This run uses the ASAP7 PDK with modified .lib files. The gates' delay, capacitance and power values were changed, so the results differ from those of the original ASAP7. The other PDK files (.lef, .gds, wire RC) are unchanged.

<file path="config.mk">
export PLATFORM = asap7
export DESIGN_NAME = bcd_display_scanner
export DESIGN_NICKNAME = d
export VERILOG_FILES = /design/src/rtl/bcd_display_scanner.sv
export SDC_FILE = /design/constraint.sdc
export NUM_CORES = 1
export LEC_CHECK = 0
export BC_NLDM_LIB_FILES = /design/modified/asap7sc7p5t_AO_RVT_FF_nldm_211120.lib /design/modified/asap7sc7p5t_INVBUF_RVT_FF_nldm_220122.lib /design/modified/asap7sc7p5t_OA_RVT_FF_nldm_211120.lib /design/modified/asap7sc7p5t_SIMPLE_RVT_FF_nldm_211120.lib /design/modified/asap7sc7p5t_SEQ_RVT_FF_nldm_220123.lib
export BUFFER_PORTS_ARGS = -buffer_cell BUFx2_ASAP7_75t_R
export CORE_MARGIN = 2
export CORE_UTILIZATION = 57
export CORNER = BC
export CTS_CLUSTER_DIAMETER = 30
export DETAILED_ROUTE_END_ITERATION = 10
export PLACE_DENSITY = 0.78
export REMOVE_ABC_BUFFERS = 1
export SETUP_SLACK_MARGIN = 50.0
export SLEW_MARGIN = 30
export SYNTH_ARGS = -nofsm -noshare
export SYNTH_HDL_FRONTEND = slang
export SYNTH_SLANG_ARGS = --single-unit
</file>
<file path="constraint.sdc">
# times in ps, capacitances in fF
create_clock -name clk -period 290 [get_ports clk]
set_input_delay 58 -clock clk [delete_from_list [all_inputs] [get_ports clk]]
set_output_delay 58 -clock clk [all_outputs]
set_load 1 [all_outputs]
</file>
<file path="src/rtl/bcd_display_scanner.sv">
// Time-multiplexed BCD display scanner: frame-synchronised value capture,
// one digit nibble per slot, guarded one-hot digit enables, leading-zero blanking.
module bcd_display_scanner #(
  parameter int unsigned NUM_DIGITS  = 4,
  parameter int unsigned REFRESH_DIV = 50000,
  parameter int unsigned GUARD       = 2
) (
  input  logic                    clk,
  input  logic                    rst_n,
  input  logic                    enable,
  input  logic                    load,
  input  logic [4*NUM_DIGITS-1:0] digits_in,
  input  logic                    blank_lz,
  output logic                    b0,
  output logic                    b1,
  output logic                    b2,
  output logic                    b3,
  output logic [NUM_DIGITS-1:0]   digit_en,
  output logic                    frame_start,
  output logic                    pending
);

  localparam int unsigned DW = 4 * NUM_DIGITS;
  localparam int unsigned CW = (REFRESH_DIV > 1) ? $clog2(REFRESH_DIV) : 1;
  localparam int unsigned SW = $clog2(NUM_DIGITS);

  logic [CW-1:0]         cnt, cnt_nxt;
  logic [SW-1:0]         slot, slot_nxt;
  logic [DW-1:0]         disp, disp_nxt;
  logic [DW-1:0]         pend, pend_nxt;
  logic                  pending_nxt;
  logic                  wrap;
  logic [3:0]            nib_q, nib_nxt;
  logic [NUM_DIGITS-1:0] digit_en_nxt;
  logic                  frame_start_nxt;
  logic [NUM_DIGITS-1:0] blanked;
  logic                  tail_zero;

  // State register; outputs are registered from next-state values so they
  // line up with cnt/slot in the same cycle.
  always_ff @(posedge clk or negedge rst_n) begin
    if (!rst_n) begin
      cnt         <= '0;
      slot        <= '0;
      disp        <= '0;
      pend        <= '0;
      pending     <= 1'b0;
      nib_q       <= '0;
      digit_en    <= '0;
      frame_start <= 1'b0;
    end else begin
      cnt         <= cnt_nxt;
      slot        <= slot_nxt;
      disp        <= disp_nxt;
      pend        <= pend_nxt;
      pending     <= pending_nxt;
      nib_q       <= nib_nxt;
      digit_en    <= digit_en_nxt;
      frame_start <= frame_start_nxt;
    end
  end

  // Next-state: prescaler, slot counter and load/transfer of the display value
  always_comb begin
    cnt_nxt     = cnt;
    slot_nxt    = slot;
    disp_nxt    = disp;
    pend_nxt    = pend;
    pending_nxt = pending;
    wrap        = 1'b0;

    if (!enable) begin
      cnt_nxt  = '0;
      slot_nxt = '0;
    end else if (cnt == CW'(REFRESH_DIV - 1)) begin
      cnt_nxt = '0;
      if (slot == SW'(NUM_DIGITS - 1)) begin
        slot_nxt = '0;
        wrap     = 1'b1;
      end else begin
        slot_nxt = slot + SW'(1);
      end
    end else begin
      cnt_nxt = cnt + CW'(1);
    end

    if (load) pend_nxt = digits_in;

    // A load on a transfer edge bypasses pend so it is shown in this slot 0
    if ((wrap || !enable) && load) begin
      disp_nxt    = digits_in;
      pending_nxt = 1'b0;
    end else if ((wrap || !enable) && pending) begin
      disp_nxt    = pend;
      pending_nxt = 1'b0;
    end else if (load) begin
      pending_nxt = 1'b1;
    end
  end

  // Leading-zero mask: digit i blanked when it and all higher digits are zero
  always_comb begin
    blanked   = '0;
    tail_zero = 1'b1;
    for (int i = NUM_DIGITS - 1; i >= 1; i--) begin
      tail_zero  = tail_zero && (disp_nxt[4*i +: 4] == 4'd0);
      blanked[i] = blank_lz && tail_zero;
    end
  end

  // Output decode for the upcoming cycle
  always_comb begin
    nib_nxt         = disp_nxt[{slot_nxt, 2'b00} +: 4];
    digit_en_nxt    = '0;
    frame_start_nxt = wrap;
    if (enable && (32'(cnt_nxt) >= GUARD) && !blanked[slot_nxt])
      digit_en_nxt[slot_nxt] = 1'b1;
  end

  assign {b3, b2, b1, b0} = nib_q;

endmodule

</file>
<file path="asap7_excerpts/config.mk">
# Some lines of asap7/config.mk
# A value set with ?= is a default, which the design's own settings replace.
export DONT_USE_CELLS          = *x1p*_ASAP7* *xp*_ASAP7*
export DONT_USE_CELLS          += SDF* ICG*
export MIN_ROUTING_LAYER       ?= M2
export MIN_CLK_ROUTING_LAYER   ?= M4
export MAX_ROUTING_LAYER       ?= M7
</file>
<file path="asap7_excerpts/tech.lef">
# Some lines of asap7/lef/asap7_tech_1x_201209.lef
LAYER M2
  TYPE ROUTING ;
  DIRECTION HORIZONTAL ;
  WIDTH 0.018 ;
  PITCH 0.045 0.036 ;
END M2
LAYER M3
  TYPE ROUTING ;
  DIRECTION VERTICAL ;
  PITCH 0.036 ;
  WIDTH 0.018 ;
END M3
LAYER M4
  TYPE ROUTING ;
  DIRECTION HORIZONTAL ;
  PITCH 0.048 ;
  WIDTH 0.024 ;
END M4
LAYER M5
  TYPE ROUTING ;
  DIRECTION VERTICAL ;
  PITCH 0.048 ;
  WIDTH 0.024 ;
END M5
LAYER M6
  TYPE ROUTING ;
  DIRECTION HORIZONTAL ;
  PITCH 0.064 ;
  WIDTH 0.032 ;
END M6
LAYER M7
  TYPE ROUTING ;
  DIRECTION VERTICAL ;
  PITCH 0.064 ;
  WIDTH 0.032 ;
  TYPE ROUTING ;
  DIRECTION VERTICAL ;
END M7
# Some lines of asap7/lef/asap7sc7p5t_28_R_1x_220121a.lef
SITE asap7sc7p5t
  CLASS CORE ;
  SIZE 0.054 BY 0.270 ;
END asap7sc7p5t
</file>
<file path="asap7_excerpts/setRC.tcl">
# Some lines of asap7/setRC.tcl
# kohm/um and fF/um, for estimates until the routed wires are extracted.
set_layer_rc -layer M2 -resistance 4.62311E-02 -capacitance 1.84542E-01
set_layer_rc -layer M3 -resistance 3.63251E-02 -capacitance 1.53955E-01
set_layer_rc -layer M4 -resistance 2.03083E-02 -capacitance 1.89434E-01
set_layer_rc -layer M5 -resistance 1.93005E-02 -capacitance 1.71593E-01
set_layer_rc -layer M6 -resistance 1.18619E-02 -capacitance 1.76146E-01
set_layer_rc -layer M7 -resistance 1.25311E-02 -capacitance 1.47030E-01
set_wire_rc -signal -resistance 3.23151E-02 -capacitance 1.73323E-01
set_wire_rc -clock -resistance 5.13971E-02 -capacitance 1.44549E-01
</file>
<file path="asap7_excerpts/modified/cells.lib">
/* modified .lib: these are not the original PDK's values */
/* Excerpt of the modified library that the flow read. Cells: for some kinds of gate, the type with
   the most instances after synthesis (run 1). Some cells of the worst setup path after synthesis
   (run 1) are included. Some of that path's arcs have their delay table, with only the index points
   near the path's slews and loads. Of an arc's conditions, only those that set its delay on the
   path are kept. The other tables are samples, cut to their first index points. Units and nominal
   conditions, the same in each file, are given once. Other cells, attributes and tables are
   omitted. */
/* /design/modified/asap7sc7p5t_AO_RVT_FF_nldm_211120.lib (modified) */
library (asap7sc7p5t_AO_RVT_FF_nldm_211120) {
  delay_model : table_lookup;
  capacitive_load_unit (1,ff);
  leakage_power_unit : "1pW";
  time_unit : "1ps";
  voltage_unit : "1V";
  nom_voltage : 0.77;
  lu_table_template (delay_template_7x7_x1) {
    variable_1 : input_net_transition;
    variable_2 : total_output_net_capacitance;
  }
  power_lut_template (power_template_7x7_x1) {
    variable_1 : input_transition_time;
    variable_2 : total_output_net_capacitance;
  }
  cell (AO21x1_ASAP7_75t_R) {
    area : 0.08748;
    leakage_power () {
      value : 209.139;
    }
    pin (Y) {
      direction : output;
      function : "(A1 * A2) + (B)";
      internal_power () {
        related_pin : "B";
        when : "(!A1 * !A2)";
        rise_power (power_template_7x7_x1) {
          index_1 ("5, 10, 20");
          index_2 ("0.72, 1.44, 2.88");
          values ( \
            "0.189336, 0.198243, 0.205968", \
            "0.180245, 0.187574, 0.195569", \
            "0.174922, 0.181566, 0.190009" \
          );
        }
      }
    }
    pin (A1) {
      direction : input;
      capacitance : 0.644808;
    }
    pin (A2) {
      direction : input;
      capacitance : 0.65954;
    }
    pin (B) {
      direction : input;
      capacitance : 0.659842;
    }
  }
  cell (AO33x2_ASAP7_75t_R) {
    area : 0.1458;
    pin (Y) {
      direction : output;
      function : "(A1 * A2 * A3) + (B1 * B2 * B3)";
      timing () {
        related_pin : "B1";
        timing_sense : positive_unate;
        timing_type : combinational;
        when : "(A1 * A2 * !A3 * B2 * B3)";
        cell_fall (delay_template_7x7_x1) {
          index_1 ("5, 10");
          index_2 ("1.44, 2.88");
          values ( \
            "22.0715, 24.4399", \
            "23.0584, 25.456" \
          );
        }
      }
    }
    pin (A1) {
      direction : input;
      capacitance : 0.567686;
    }
    pin (A2) {
      direction : input;
      capacitance : 0.500729;
    }
    pin (A3) {
      direction : input;
      capacitance : 0.535482;
    }
    pin (B1) {
      direction : input;
      capacitance : 0.602535;
    }
    pin (B2) {
      direction : input;
      capacitance : 0.541936;
    }
    pin (B3) {
      direction : input;
      capacitance : 0.564173;
    }
  }
}
/* /design/modified/asap7sc7p5t_INVBUF_RVT_FF_nldm_220122.lib (modified) */
library (asap7sc7p5t_INVBUF_RVT_FF_nldm_211120) {
  lu_table_template (delay_template_7x7_x1) {
    variable_1 : input_net_transition;
    variable_2 : total_output_net_capacitance;
  }
  cell (BUFx2_ASAP7_75t_R) {
    area : 0.0729;
    leakage_power () {
      value : 176.567;
    }
    pin (Y) {
      direction : output;
      function : "A";
      timing () {
        related_pin : "A";
        timing_sense : positive_unate;
        timing_type : combinational;
        cell_rise (delay_template_7x7_x1) {
          index_1 ("5, 10");
          index_2 ("1.44, 2.88");
          values ( \
            "8.85477, 10.4506", \
            "9.91875, 11.5105" \
          );
        }
      }
    }
    pin (A) {
      direction : input;
      capacitance : 0.54819;
    }
  }
  cell (INVx1_ASAP7_75t_R) {
    area : 0.04374;
    leakage_power () {
      value : 60.9923;
    }
    pin (Y) {
      direction : output;
      function : "!A";
      timing () {
        related_pin : "A";
        timing_sense : negative_unate;
        timing_type : combinational;
        cell_rise (delay_template_7x7_x1) {
          index_1 ("5, 10, 20");
          index_2 ("0.72, 1.44");
          values ( \
            "4.11845, 5.68443", \
            "5.29046, 7.01793", \
            "6.94907, 9.24368" \
          );
        }
      }
    }
    pin (A) {
      direction : input;
      capacitance : 0.779436;
    }
  }
}
/* /design/modified/asap7sc7p5t_OA_RVT_FF_nldm_211120.lib (modified) */
library (asap7sc7p5t_OA_RVT_FF_nldm_211120) {
  lu_table_template (delay_template_7x7_x1) {
    variable_1 : input_net_transition;
    variable_2 : total_output_net_capacitance;
  }
  cell (OA21x2_ASAP7_75t_R) {
    area : 0.10206;
    pin (Y) {
      direction : output;
      function : "(A1 * B) + (A2 * B)";
      timing () {
        related_pin : "B";
        timing_sense : positive_unate;
        timing_type : combinational;
        when : "(A1 * A2)";
        cell_fall (delay_template_7x7_x1) {
          index_1 ("5, 10, 20");
          index_2 ("1.44, 2.88");
          values ( \
            "9.60013, 11.2047", \
            "10.8841, 12.4688", \
            "13.2384, 14.8518" \
          );
        }
      }
    }
    pin (A1) {
      direction : input;
      capacitance : 0.581256;
    }
    pin (A2) {
      direction : input;
      capacitance : 0.609581;
    }
    pin (B) {
      direction : input;
      capacitance : 0.598142;
    }
  }
  cell (OAI21x1_ASAP7_75t_R) {
    area : 0.11664;
    leakage_power () {
      value : 245.42;
    }
    pin (Y) {
      direction : output;
      function : "(!A1 * !A2) + (!B)";
    }
    pin (A1) {
      direction : input;
      capacitance : 1.16486;
    }
    pin (A2) {
      direction : input;
      capacitance : 1.01418;
    }
    pin (B) {
      direction : input;
      capacitance : 1.29616;
    }
  }
}
/* /design/modified/asap7sc7p5t_SIMPLE_RVT_FF_nldm_211120.lib (modified) */
library (asap7sc7p5t_SIMPLE_RVT_FF_nldm_250407) {
  lu_table_template (delay_template_7x7) {
    variable_1 : input_net_transition;
    variable_2 : total_output_net_capacitance;
  }
  power_lut_template (power_template_7x7) {
    variable_1 : input_transition_time;
    variable_2 : total_output_net_capacitance;
  }
  cell (AND3x1_ASAP7_75t_R) {
    area : 0.08748;
    cell_leakage_power : 84.4718;
    leakage_power () {
      value : 84.4718;
    }
    pin (Y) {
      direction : output;
      function : "(A * B * C)";
      timing () {
        related_pin : "C";
        timing_sense : positive_unate;
        timing_type : combinational;
        cell_fall (delay_template_7x7) {
          index_1 ("10, 20");
          index_2 ("0.72, 1.44, 2.88");
          values ( \
            "9.43394, 10.8387, 13.386", \
            "11.5017, 12.9297, 15.4997" \
          );
        }
      }
      internal_power () {
        related_pin : "C";
        rise_power (power_template_7x7) {
          index_1 ("5, 10");
          index_2 ("0.72, 1.44, 2.88");
          values ( \
            "0.55043, 0.565378, 0.583416", \
            "0.534199, 0.548986, 0.56708" \
          );
        }
      }
    }
    pin (A) {
      direction : input;
      capacitance : 0.731721;
    }
    pin (B) {
      direction : input;
      capacitance : 0.685941;
    }
    pin (C) {
      direction : input;
      capacitance : 0.722867;
    }
  }
  cell (NAND2x1_ASAP7_75t_R) {
    area : 0.08748;
    cell_leakage_power : 97.1203;
    leakage_power () {
      value : 97.1203;
    }
    pin (Y) {
      direction : output;
      function : "(!A) + (!B)";
      timing () {
        related_pin : "A";
        timing_sense : negative_unate;
        timing_type : combinational;
        cell_rise (delay_template_7x7) {
          index_1 ("5, 10");
          index_2 ("0.72, 1.44, 2.88");
          values ( \
            "5.73866, 7.22033, 10.1005", \
            "6.95155, 8.44207, 11.3418" \
          );
        }
      }
    }
    pin (A) {
      direction : input;
      capacitance : 1.11135;
    }
    pin (B) {
      direction : input;
      capacitance : 1.11297;
    }
  }
  cell (NOR2x1_ASAP7_75t_R) {
    area : 0.08748;
    cell_leakage_power : 69.2681;
    leakage_power () {
      value : 69.2681;
    }
    pin (Y) {
      direction : output;
      function : "(!A * !B)";
      timing () {
        related_pin : "A";
        timing_sense : negative_unate;
        timing_type : combinational;
        cell_rise (delay_template_7x7) {
          index_1 ("5, 10, 20");
          index_2 ("0.72, 1.44, 2.88");
          values ( \
            "9.06105, 11.5838, 16.518", \
            "10.6886, 13.2919, 18.2507", \
            "12.7854, 15.8892, 21.3993" \
          );
        }
      }
    }
    pin (A) {
      direction : input;
      capacitance : 0.849763;
    }
    pin (B) {
      direction : input;
      capacitance : 0.861268;
    }
  }
  cell (OR3x1_ASAP7_75t_R) {
    area : 0.08748;
    cell_leakage_power : 192.21;
    leakage_power () {
      value : 192.21;
    }
    pin (Y) {
      direction : output;
      function : "(A) + (B) + (C)";
    }
    pin (A) {
      direction : input;
      capacitance : 0.647158;
    }
    pin (B) {
      direction : input;
      capacitance : 0.607055;
    }
    pin (C) {
      direction : input;
      capacitance : 0.639805;
    }
  }
  cell (OR4x1_ASAP7_75t_R) {
    area : 0.10206;
    pin (Y) {
      direction : output;
      function : "(A) + (B) + (C) + (D)";
      timing () {
        related_pin : "D";
        timing_sense : positive_unate;
        timing_type : combinational;
        cell_fall (delay_template_7x7) {
          index_1 ("5, 10, 20");
          index_2 ("0.72, 1.44, 2.88, 5.76");
          values ( \
            "19.3628, 21.5499, 25.1272, 31.1491", \
            "19.967, 22.1525, 25.726, 31.7474", \
            "21.1117, 23.3032, 26.8766, 32.887" \
          );
        }
      }
    }
    pin (A) {
      direction : input;
      capacitance : 0.650361;
    }
    pin (B) {
      direction : input;
      capacitance : 0.607509;
    }
    pin (C) {
      direction : input;
      capacitance : 0.606211;
    }
    pin (D) {
      direction : input;
      capacitance : 0.624139;
    }
  }
  cell (TIEHIx1_ASAP7_75t_R) {
    area : 0.04374;
    cell_leakage_power : 2.05833;
    leakage_power () {
      value : 2.05833;
    }
    pin (H) {
      direction : output;
      function : "1";
    }
  }
  cell (XOR2x2_ASAP7_75t_R) {
    area : 0.16038;
    cell_leakage_power : 209.768;
    leakage_power () {
      value : 209.768;
    }
    pin (Y) {
      direction : output;
      function : "(A * !B) + (!A * B)";
      timing () {
        related_pin : "A";
        timing_sense : non_unate;
        timing_type : combinational;
        cell_rise (delay_template_7x7) {
          index_1 ("5, 10, 20");
          index_2 ("1.44, 2.88");
          values ( \
            "21.1238, 23.4879", \
            "22.4656, 24.8335", \
            "24.7992, 27.1691" \
          );
        }
      }
    }
    pin (A) {
      direction : input;
      capacitance : 1.17507;
    }
    pin (B) {
      direction : input;
      capacitance : 1.27645;
    }
  }
}
/* /design/modified/asap7sc7p5t_SEQ_RVT_FF_nldm_220123.lib (modified) */
library (asap7sc7p5t_SEQ_RVT_FF_nldm_220123) {
  lu_table_template (delay_template_7x7) {
    variable_1 : input_net_transition;
    variable_2 : total_output_net_capacitance;
  }
  power_lut_template (passive_power_template_7x1) {
    variable_1 : input_transition_time;
  }
  cell (DFFASRHQNx1_ASAP7_75t_R) {
    area : 0.37908;
    leakage_power () {
      value : 303.167;
    }
    pin (QN) {
      direction : output;
      function : "IQN";
      timing () {
        related_pin : "CLK";
        timing_sense : non_unate;
        timing_type : rising_edge;
        cell_fall (delay_template_7x7) {
          index_1 ("5, 10");
          index_2 ("2.88, 5.76, 11.52");
          values ( \
            "37.4053, 45.1119, 57.5406", \
            "38.6356, 46.3399, 58.7681" \
          );
        }
      }
    }
    pin (CLK) {
      direction : input;
      capacitance : 0.488057;
      internal_power () {
        when : "(!D * !RESETN * !SETN * !QN)";
        rise_power (passive_power_template_7x1) {
          index_1 ("5, 10");
          values ( \
            "0.45492, 0.448338" \
          );
        }
      }
    }
    pin (D) {
      direction : input;
      capacitance : 0.604726;
    }
    pin (RESETN) {
      direction : input;
      capacitance : 0.778822;
    }
    pin (SETN) {
      direction : input;
      capacitance : 1.12953;
    }
    ff (IQN,IQNN) {
      clear : "!SETN";
      clocked_on : "CLK";
      next_state : "!D";
      preset : "!RESETN";
    }
  }
}
</file>
Results with the modified .lib:
# Cells and area after synthesis (run 1), for the excerpt's cell types
[synth_cells_by_type]
columns = ["cell_type", "count", "area_um2"]
rows = [
  ["DFFASRHQNx1", 60, 22.745],
  ["INVx1", 29, 1.268],
  ["AO21x1", 26, 2.274],
  ["AND3x1", 24, 2.100],
  ["NAND2x1", 24, 2.100],
  ["BUFx2", 20, 1.458],
  ["NOR2x1", 17, 1.487],
  ["OAI21x1", 8, 0.933],
  ["OR3x1", 8, 0.700],
  ["OA21x2", 7, 0.714],
  ["OR4x1", 7, 0.714],
  ["XOR2x2", 2, 0.321],
  ["AO33x2", 1, 0.146],
  ["TIEHIx1", 1, 0.044],
  ["other types (18)", 76, 9.594],
  ["all cells", 310, 46.598],
]

# Cell delays on the worst setup path before layout (run 1)
# No wires, ideal clock.
[synth_path_start]
kind = "register to register"
launch_clock_arrival_ps = 0.0
[synth_arcs]
columns = ["cell_type", "pins", "edge_in_out", "in_slew_ps", "fanout", "load_fF", "cell_delay_ps"]
rows = [
  ["DFFASRHQNx1", "CLK to QN", "rise to fall", 0.0, 5, 4.54, 40.6],
  ["OR5x1", "D to Y", "fall to fall", 27.8, 5, 3.46, 34.0],
  ["OR5x1", "D to Y", "fall to fall", 19.3, 5, 4.47, 35.3],
  ["OR3x2", "C to Y", "fall to fall", 23.0, 6, 4.55, 25.2],
  ["OR4x1", "D to Y", "fall to fall", 13.9, 2, 1.28, 22.1],
  ["AO33x2", "B1 to Y", "fall to fall", 9.9, 1, 0.62, 21.7],
  ["OR4x1", "D to Y", "fall to fall", 7.5, 4, 2.80, 25.2],
  ["AND3x1", "C to Y", "fall to fall", 15.5, 1, 0.59, 10.3],
  ["OA21x2", "B to Y", "fall to fall", 4.3, 1, 0.60, 8.5],
]
[synth_path_end]
t_arrival_ps = 222.9
required_ps = 286.1
setup_slack_ps = 63.2

Results with the modified .lib:
==> summary.txt, run 1 <==
Power and ir drop
  • Peak VDD IR: between 3000 and 4000 uV
  • Leakage: around 45 nW
  • PD cells: 13800 nW/um2

Setup path
  • Crit path largest cell delay: 46 ps
  • CP Buf/Inv Count: 1
  • Crit-path slowest cell: DFFASRHQNx1
  • CP endpoint kind: register
  • Setup CP Type: register to register
  • Worst EP arrival: approximately 250 ps
  • Worst Path Required: 308 ps
  • CP max FO: 24
  • CP Launch Type: register
  • Largest delay contributor family on the critical path: simple AND/OR/NAND/NOR gates
  • CP cell instances: NOR2x1, AND5x2, AO31x2, BUFx3, AO32x1, AOI211x1, OA31x2, OR4x1, AND4x1

Drt
  • Iter 0 DRT Violations: 171
  • Drt first pass iters: 4
  • Post-route ant nets: 0
  • Via-to-Cell Ratio: 7.00
  • DR WL/cell: 1.89 um
  • M3 routed WL: 443 um
  • M4 wire len: around 100 um
  • Routed via count: 3295
  • DRT Wirelength: a little under 900 um
  • DRT M2 WL: 312 um
  • Residual DRC: 0

STA
  • Fin crit share: 0.809
  • Setup Viol. Count Final: 0
  • Setup Skew: 2.91 ps
  • Minimum clock period: 234 ps
  • Setup TNS: 0 ps
  • Fmax: between 4000 and 5000 MHz
  • RSZ-0062 raised after global routing: false
  • Hold_ws: 35.9 ps
  • Normalized max-slew margin: 0.514
  • Worst-Margin Slew: roughly 160 ps
  • Hold Fails Final Rpt: 0
  • Final Max Tran Viols: 0

Run
  • MaxCap Viol Count: 0

Final layout
  • Non-filler cells, final: between 400 and 500
  • P&R area growth vs syn: 17.3%
  • Layout cell share with drive strength beyond 1: 0.253
  • Fill count: 418
  • Diodes inserted: 0
  • Final #Nets: 423
  • Design area: 54.7 um2

Clock network
  • CTS tree: built
  • Hold Buf Count CTS: 0
  • Cts bufs inserted: 9
  • Clk slew on worst S/H paths: 16 ps
  • Max H-tree Level: 3
  • CTS sink count: 60
  • CTS root buf: BUFx2
  • Clock Path Buffers: 2
  • Worst skew pair latency: ~30 ps

Placed design
  • DP Cell Count: 447
  • Count of input and output buffers: 30
  • GP Congestion: 0.547
  • HPWL after DPL: 626 um
  • Placed cell area: 52.1 um2

Global routing
  • All-Layer GR Usage: 0.0649
  • Vias in the first global route: 2932
  • GRT overflow: 0
  • First-pass GRT wire length: 1440 um
  • Largest net degree at the start of global routing: 61

Synthesis
  • #FFs+latches synth: 60
  • Synth Flop Type: DFFASRHQNx1
  • Ys Warns: 1
  • Asr flop ratio synth: 1.00
  • Sequential area share after synthesis: 0.488
  • Syn avg cell area: roughly 0.15 um2
  • Cells after Synth: 310
  • Synth cell types: 32
  • Post-Syn Area: about 47 um2

Floorplan
  • Die Wd: between 10 and 15 um
  • Die Y-Extent: 13.0 um
  • Row count: 32
  • CORE AREA: 77.4 um2
  • # IOs: 31
  • Die area: approximately 170 um2
  • Initial core utilization: 0.602

Hold path
  • Hold Crit Class: primary input to register

Status
  • Outcome: finished, final reports clean
-- synth_stat cells (all sizes together) (2+ instances only) --
master,count,share of area
AO21,26,0.049
OR5,3,0.0075
INV,29,0.027
AO31,3,0.015
OA211,4,0.010
OAI21,8,0.020
AOI21,10,0.025
AO221,5,0.016
NAND3,4,0.014
AND4,4,0.0088
AND3,24,0.045
NAND2,24,0.045
DFFASRHQN,60,0.49
OR4,7,0.015
AND5,2,0.0050
BUF,21,0.034
AO32,8,0.020
XOR2,2,0.0069
AND2,16,0.030
OA21,7,0.015
OR2,4,0.0075
OR3,9,0.017
AOI211,7,0.026
NOR2,17,0.032
-- where the power goes --
part	internal [mW]	switching, mW
Combinational	0.0774	0.0696
Sequential	0.350	0.0153
Clock	0.128	0.114
-- logic make-up (layout without fill, tap and decap cells) --
logic type	after synthesis	in the layout	share of synthesized area
XOR/XNOR	3	3	0.0103
buffers and inverters	50	88	0.0616
AND/OR/NAND/NOR	115	115	0.231
other	1	60	0.000939
AO/OA/AOI/OAI	81	81	0.208
flip-flops	60	60	0.488
-- per-layer routing --
layer,track usage,vias to the layer above,part of all wire
M1,-,1208,-
M2,0.150,1839,0.35
M6,0,0,0
M3,0.126,218,0.50
M7,0,-,0
M4,0.0199,30,0.11
M5,0.0213,0,0.036
-- state kept, by name, indices dropped and copies added, names as in the netlist --
name and count:
disp 16, cnt 16, nib_q 4, slot 2, pending 1, frame_start 1
pend 16, digit_en 4
-- final cells by class --
cell class,count,area (um2),area share
multi-input combinational,199,21.4,0.391
clock inverter,3,0.190,0.00347
tie,60,2.62,0.0480
clock buffer,13,1.28,0.0235
inverter,29,1.27,0.0232
sequential,60,22.7,0.416
timing repair buffer,43,3.32,0.0608
tap,64,1.87,0.0341
-- placed cells by master (no fill, tap or decap), types with 2 or more instances in the layout --
| cell | Yosys | final |
|---|---|---|
| OAI21x1 | 8 | 8 |
| OA21x2 | 7 | 7 |
| AND4x1 | 4 | 4 |
| OR2x2 | 4 | 4 |
| AO31x2 | 3 | 3 |
| BUFx3 | 0 | 13 |
| AO21x1 | 26 | 26 |
| OA211x2 | 4 | 4 |
| NOR2x1 | 17 | 17 |
| AOI211x1 | 7 | 7 |
| DFFASRHQNx1 | 60 | 60 |
| NAND2x1 | 24 | 23 |
| XOR2x2 | 2 | 2 |
| INVx2 | 0 | 2 |
| AND5x2 | 0 | 2 |
| INVx1 | 29 | 29 |
| TIEHIx1 | 1 | 60 |
| AO221x1 | 5 | 5 |
| OR4x1 | 7 | 7 |
| NAND3x1 | 4 | 4 |
| AOI21x1 | 10 | 10 |
| AND2x2 | 16 | 16 |
| OR5x1 | 3 | 3 |
| AO32x1 | 8 | 7 |
| OR3x1 | 8 | 8 |
| BUFx2 | 20 | 40 |
| BUFx4f | 0 | 2 |
| AND3x1 | 24 | 24 |
-- worst paths after layout --
path	startpoint	endpoint	slack (ps)	depth (start not counted)
setup reg to reg	cnt[9]	digit_en[2]	56	9
min in group asynchronous	rst_n	pend[10]	47	1
max in group asynchronous	rst_n	digit_en[0]	202	1
hold reg to reg	pend[0]	pend[0]	36	2
hold / removal	digits_in[8]	pend[8]	36	2
setup / recovery	cnt[9]	digit_en[2]	56	9
-- stage by stage --
stage / worst slack (ps) / power (mW) / util
2_1_floorplan: 29.3 / 0.478 / -
3_3_place_gp: 53.2 / 0.516 / 0.672
3_5_place_dp: 50.3 / 0.517 / 0.672
4_1_cts: 50.0 / 0.753 / 0.696
5_1_grt: 50.3 / 0.773 / 0.706
6_report: 55.5 / 0.755 / 0.706
-- repair_timing --
action                     in CTS  in global routing
pin swaps                       0                  1
resized for setup               3                  1
setup buffers                   1                  7
setup endpoints to repair       3                  4
(Power assumes the default switching activity.)
==> inputs of run 2 (changes only) <==
CORE_UTILIZATION = 54   (was 57)
clock period = 190 ps   (was 290 ps; I/O delays follow)
Results with the modified .lib:
==> run 2 against run 1 <==
The run now ends with setup timing unresolved. Largest cell class unchanged. Wire length increased by 9.2%. Final cell count up 15%. Global-route usage up 0.15 points. Critical path depth did not move. Maximum frequency is 17% higher. Core utilization is 4.8 points higher. Combinational power grew 86%. Critical endpoint is now digit_en[1].
==> summary.txt, run 2 (synthesis gave the netlist of run 1 again) <==
Floorplan
  • # IOs: 31 (unchanged)
  • CORE AREA: 82.3 um2 (+6.2%)
  • Die area: 177 um2 (+3.8%)
  • Die Wd: 13.3 um (+1.9%)
  • Die Y-Extent: 13.3 um (+1.9%)
  • Initial core utilization: 0.566 (-0.0353)
  • Row count: 33 (+3.1%)

Global routing
  • GRT overflow: 0 (unchanged)
  • Largest net degree at the start of global routing: 32 (-48%)
  • All-Layer GR Usage: 0.0665 (+0.00153)
  • First-pass GRT wire length: 1590 um (+9.9%)
  • Vias in the first global route: 3357 (+14%)

STA
  • Hold_ws: 13.5 ps (-22.4 ps)
  • Hold Fails Final Rpt: 0 (unchanged)
  • Minimum clock period: 201 ps (-33.6 ps)
  • Fmax: 4980 MHz (+17%)
  • Normalized max-slew margin: 0.773 (+0.259)
  • RSZ-0062 raised after global routing: true
  • Fin crit share: 1.06 (+0.249)
  • Worst-Margin Slew: 72.6 ps (-83.0 ps)
  • Setup Skew: 3.13 ps (+0.211 ps)
  • Final WS setup: -10.9 ps (-66.4 ps)
  • Final Max Tran Viols: 0 (unchanged)
  • Setup Viol. Count Final: 8 (+8)

Power and ir drop
  • PD cells: 19100 nW/um2 (+38%)
  • Clock Power Share: 0.300 (-0.021)
  • Leakage: 64.4 nW (+43%)
  • Tot Pwr: 1.19 mW (+57%)
  • Peak VDD IR: 7870 uV (+160%)
  • Sequential power share: 0.468 (-0.016)
  • Psw: 0.323 mW (+62%)
  • Internal power: 0.863 mW (+55%)
  • Combinational fraction of design power: 0.231 (+0.036)
  • Sw Ratio: 0.272 (+0.00807)

Setup path
  • Depth of the most critical reg-to-reg path: 9 (unchanged)
  • CP max FO: 8 (-67%)
  • Worst EP arrival: 227 ps (-25 ps)
  • Crit path largest cell delay: 39 ps (-7 ps)
  • CP Buf/Inv Count: 1 (unchanged)
  • Setup CP Type: register to register
  • Largest delay contributor family on the critical path: simple AND/OR/NAND/NOR gates
  • Crit-path slowest cell: DFFASRHQNx1
  • Worst Path Required: 217 ps (-91 ps)
  • Crit path depth: 9 (unchanged)
  • CP Launch Type: register
  • CP endpoint kind: register
  • CP cell instances: NOR3x1, AND5x1, AO31x2, BUFx6f, AOI221x1, OR3x1, OA31x2, OR4x1, OA21x2

Drt
  • Routed via count: 3572 (+8.4%)
  • Via-to-Cell Ratio: 6.57 (-6.1%)
  • DR WL/cell: 1.78 um (-5.4%)
  • Residual DRC: 0 (unchanged)
  • Iter 0 DRT Violations: 88 (-49%)
  • Drt first pass iters: 4 (unchanged)
  • Post-route ant nets: 0 (unchanged)
  • DRT Wirelength: 971 um (+9.2%)

Clock network
  • Max H-tree Level: 3 (unchanged)
  • CTS root buf: BUFx2
  • CTS tree: built
  • CTS sink count: 60 (unchanged)
  • Hold Buf Count CTS: 0 (unchanged)
  • Clk slew on worst S/H paths: 17 ps (about the same)
  • Worst skew pair latency: 31 ps (about the same)
  • Cts bufs inserted: 9 (unchanged)
  • Clock Path Buffers: 2 (unchanged)

Placed design
  • Count of input and output buffers: 30 (unchanged)
  • GP Congestion: 0.560 (+2.4%)
  • HPWL after DPL: 726 um (+16%)
  • Post-placement setup slack: -11.7 ps (-62.0 ps)

Final layout
  • Commonest non-fill, non-tap cell in the layout: BUFx3
  • Largest registers: cnt x16, disp x16, pend x16
  • Final #Nets: 494 (+17%)
  • Commonest cells after routing, fill and taps aside: BUFx3, DFFASRHQNx1, TIEHIx1
  • Area occupied by multi-input gates: 21.6 um2 (+1.2%)
  • Core Util, Final: 0.754 (+0.0479)
  • P&R area growth vs syn: 33.1%
  • Sequential cell area: 22.7 um2 (unchanged)
  • Diodes inserted: 0 (unchanged)
  • Layout cell share with drive strength beyond 1: 0.370 (+0.117)
  • Fill count: 380 (-9.1%)

Hold path
  • Hold Crit Class: primary input to async pin

Status
  • Outcome: finished with violations
  • Failing checks: setup timing

Run
  • MaxCap Viol Count: 0 (unchanged)
==> run 2: cell count changes in the layout (fill, tap and decap cells not counted), sizes merged <==
cell	previous run	this run
INV	32	34
BUF	56	125
==> run 2: layout make-up <==
type	instances	area share
flip-flops and latches	60	0.367
tie cells	60	0.0423
inverters	29	0.0209
clock buffers	11	0.0169
clock inverters	5	0.00588
multi-input cells	199	0.349
well taps	66	0.0310
repair buffers	114	0.167
==> run 2: what timing repair did <==
item / in CTS / in global routing
setup endpoints to repair: 34 / 35
gates resized for setup: 8 / 17
endpoints found under the hold margin: 0 / 0
pin swaps: 24 / 8
setup buffers: 13 / 7
==> run 2: power by group through the flow <==
| stage | clock network [mW] | registers [mW] | logic, mW |
|---|---|---|---|
| 2_1_floorplan | 0 | 0.567 | 0.163 |
| 3_3_place_gp | 0 | 0.567 | 0.247 |
| 3_5_place_dp | 0 | 0.568 | 0.249 |
| 4_1_cts | 0.358 | 0.555 | 0.260 |
| 5_1_grt | 0.374 | 0.557 | 0.285 |
| 6_report | 0.356 | 0.555 | 0.274 |
==> run 2: metrics by stage <==
| step | TNS [ps] | area [um2] | instances |
|---|---|---|---|
| 3_3_place_gp | -54.0 | 57.6 | 508 |
| 2_1_floorplan | -754 | 47.6 | 348 |
| 5_1_grt | -100 | 62.0 | 544 |
| 3_5_place_dp | -74.4 | 57.6 | 508 |
| 6_report | -63.9 | 62.0 | 544 |
| 4_1_cts | -57.2 | 60.6 | 537 |
==> run 2: final timing paths <==
path / startpoint / end / slack [ps]
min in group clk: digits_in[2] / pend[2] / 15
setup / recovery: cnt[2] / digit_en[1] / -11
setup reg to reg: cnt[2] / digit_en[1] / -11
max in group asynchronous: rst_n / disp[10] / 127
hold / removal: rst_n / pend[6] / 13
hold reg to reg: pend[0] / pend[0] / 36
==> run 2: per-layer routing <==
layer,up-vias,wire length (um),global-route usage,part of all wire
M5,0,29,0.0197,0.030
M7,-,0,0,0
M2,1937,350,0.152,0.36
M4,27,114,0.0202,0.12
M6,0,0,0,0
M1,1349,-,-,-
M3,259,476,0.133,0.49
==> inputs of run 3 (changes only) <==
PLACE_DENSITY = not set   (was 0.78)
PLACE_DENSITY_LB_ADDON = 0.25   (was not set)
Results with the modified .lib:
==> run 3 against run 2 <==
The flow still finishes with violations (setup timing). Global-route usage about the same. Sequential share of layout area is 0.89 points higher. Critical path depth down 1. Clock skew fell by 0.19 ps. Total power down 1.2%. Register-to-register slack gained 3 ps. Maximum frequency up 1.4%. Clock power fell by 4%.
==> summary.txt, run 3 (synthesis gave the netlist of run 1 again) <==
Status
  • Outcome: finished with violations
  • Failing checks: setup timing

Final layout
  • Commonest non-fill, non-tap cell in the layout: BUFx3
  • Sequential cell area: 22.7 um2 (unchanged)
  • Non-filler cells, final: 533 (-2.0%)
  • Design area: 60.5 um2 (-2.4%)
  • Fill count: 421 (+11%)
  • P&R area growth vs syn: 29.9%
  • Largest registers: cnt x16, disp x16, pend x16
  • Commonest cells after routing, fill and taps aside: BUFx3, DFFASRHQNx1, TIEHIx1
  • Final #Nets: 484 (-2.0%)
  • Layout cell share with drive strength beyond 1: 0.349 (-0.0213)
  • Diodes inserted: 0 (unchanged)
  • Area occupied by multi-input gates: 21.3 um2 (-1.3%)

Global routing
  • All-Layer GR Usage: 0.0669 (+0.000431)
  • GRT busiest layer: M2
  • GR Util M4: 0.0208 (+0.000665)
  • Largest net degree at the start of global routing: 44 (+38%)
  • M3 Track Usage GR: 0.133 (+0.000169)
  • Vias in the first global route: 3291 (-2.0%)
  • First-pass GRT wire length: 1570 um (-1.1%)
  • GRT overflow: 0 (unchanged)
  • GR Util M2: 0.153 (+0.00101)

STA
  • Minimum clock period: 198 ps (-2.74 ps)
  • RSZ-0062 raised after global routing: true
  • Final Max Tran Viols: 0 (unchanged)
  • Fmax: 5050 MHz (+1.4%)
  • Fin crit share: 1.04 (-0.0144)
  • Setup TNS: -39.5 ps (+24.4 ps)
  • Hold Fails Final Rpt: 0 (unchanged)
  • Setup Skew: 2.94 ps (-0.188 ps)
  • Worst-Margin Slew: 57.1 ps (-15.5 ps)
  • Normalized max-slew margin: 0.822 (+0.0484)
  • Hold_ws: 9.53 ps (-3.95 ps)
  • Setup Viol. Count Final: 7 (-1)
  • Final WS setup: -8.18 ps (+2.74 ps)

Power and ir drop
  • Peak VDD IR: 6160 uV (-22%)
  • PD cells: 19400 nW/um2 (+1.2%)
  • Leakage: 60.6 nW (-5.9%)

Placed design
  • HPWL after DPL: 719 um (-1.0%)
  • GP Congestion: 0.591 (+5.5%)
  • DP Cell Count: 507 (-0.20%)
  • Count of input and output buffers: 30 (unchanged)
  • Placed cell area: 57.5 um2 (-0.15%)
  • Post-placement setup slack: -12.6 ps (-0.836 ps)

Drt
  • DR WL/cell: 1.78 um (-0.35%)
  • DRT Wirelength: 948 um (-2.4%)
  • Residual DRC: 0 (unchanged)
  • Post-route ant nets: 0 (unchanged)
  • Via-to-Cell Ratio: 6.56 (about the same)
  • Drt first pass iters: 4 (unchanged)
  • Routed via count: 3498 (-2.1%)
  • Iter 0 DRT Violations: 117 (+33%)

Setup path
  • Worst EP arrival: 225 ps (-3 ps)
  • Crit path largest cell delay: 39 ps (about the same)
  • CP cell instances: OR5x1, OR5x1, OR3x2, OR4x1, AO33x2, OR4x1, BUFx3, AND4x1
  • CP max FO: 3 (-5)
  • Setup CP Type: register to register
  • CP endpoint kind: register
  • CP Launch Type: register
  • Worst Path Required: 217 ps (about the same)
  • Crit-path slowest cell: DFFASRHQNx1

Floorplan
  • Die Y-Extent: 13.3 um (unchanged)
  • Initial core utilization: 0.566 (unchanged)
  • Die area: 177 um2 (unchanged)
  • # IOs: 31 (unchanged)
  • CORE AREA: 82.3 um2 (unchanged)
  • Row count: 33 (unchanged)
  • Die Wd: 13.3 um (unchanged)

Clock network
  • CTS sink count: 60 (unchanged)
  • Cts bufs inserted: 9 (unchanged)
  • CTS tree: built
  • CTS root buf: BUFx2
  • Max H-tree Level: 3 (unchanged)
  • Clk slew on worst S/H paths: 15 ps (-2 ps)
  • Worst skew pair latency: 30 ps (about the same)
  • Clock Path Buffers: 2 (unchanged)
  • Hold Buf Count CTS: 0 (unchanged)

Run
  • MaxCap Viol Count: 0 (unchanged)

Hold path
  • Hold Crit Class: primary input to async pin
-- run 3: cell count changes in the layout (fill, tap and decap cells not counted), moves of 3 or more --
cell	delta
BUFx3	-8
BUFx6f	-4
AND2x2	+3
AND2x4	-3
NAND2x1	+3
NAND2x2	-3
-- run 3: where the power goes --
group / internal, mW / switching (mW) / leakage, nW
clock: 0.172 / 0.171 / 1.91
sequential: 0.534 / 0.0213 / 10.6
combinational: 0.159 / 0.114 / 48.1
total: 0.865 / 0.306 / 60.6
-- run 3: final cells by class --
cell class              instances  share of cell area
flip-flops and latches         60               0.376
multi-input cells             199               0.352
repair buffers                104               0.153
tie cells                      60              0.0434
well taps                      66              0.0318
inverters                      29              0.0212
clock buffers                  11              0.0181
clock inverters                 4             0.00409
-- run 3: timing repair --
item                                    CTS  global route
setup buffers                             7             3
resized for setup                        16             0
pin swaps                                14             7
cloned                                    0             1
endpoints found under the setup margin   34            34
-- run 3: per-layer routing --
| metal | vias to the layer above | wire (um) | share of wire |
|---|---|---|---|
| M7 | - | 0 | 0 |
| M6 | 0 | 0 | 0 |
| M5 | 0 | 27 | 0.028 |
| M4 | 29 | 113 | 0.12 |
| M3 | 242 | 465 | 0.49 |
| M2 | 1898 | 342 | 0.36 |
| M1 | 1329 | - | - |
-- run 3: final timing paths --
| check | startpoint | endpoint | slack [ps] | cells past startpoint |
|---|---|---|---|---|
| hold reg to reg | pend[10] | pend[10] | 36 | 2 |
| setup / recovery | cnt[2] | digit_en[3] | -8 | 8 |
| hold / removal | rst_n | pend[7] | 10 | 1 |
| max in group asynchronous | rst_n | cnt[9] | 139 | 2 |
| setup reg to reg | cnt[2] | digit_en[3] | -8 | 8 |
| min in group clk | digits_in[2] | pend[2] | 16 | 2 |
-- run 3: worst max-delay path, delay by kind of cell, from the launching register on --
family	cells	cell delay [ps]
buf+inv	1	11
simple gates	6	123
flops	1	39
compound gates	1	22
-- run 3: through the flow --
| step | power [mW] | util |
|---|---|---|
| after floorplan | 0.730 | - |
| after global placement | 0.828 | 0.699 |
| after detailed placement | 0.830 | 0.699 |
| after CTS | 1.17 | 0.732 |
| after global routing | 1.20 | 0.736 |
| final | 1.17 | 0.736 |
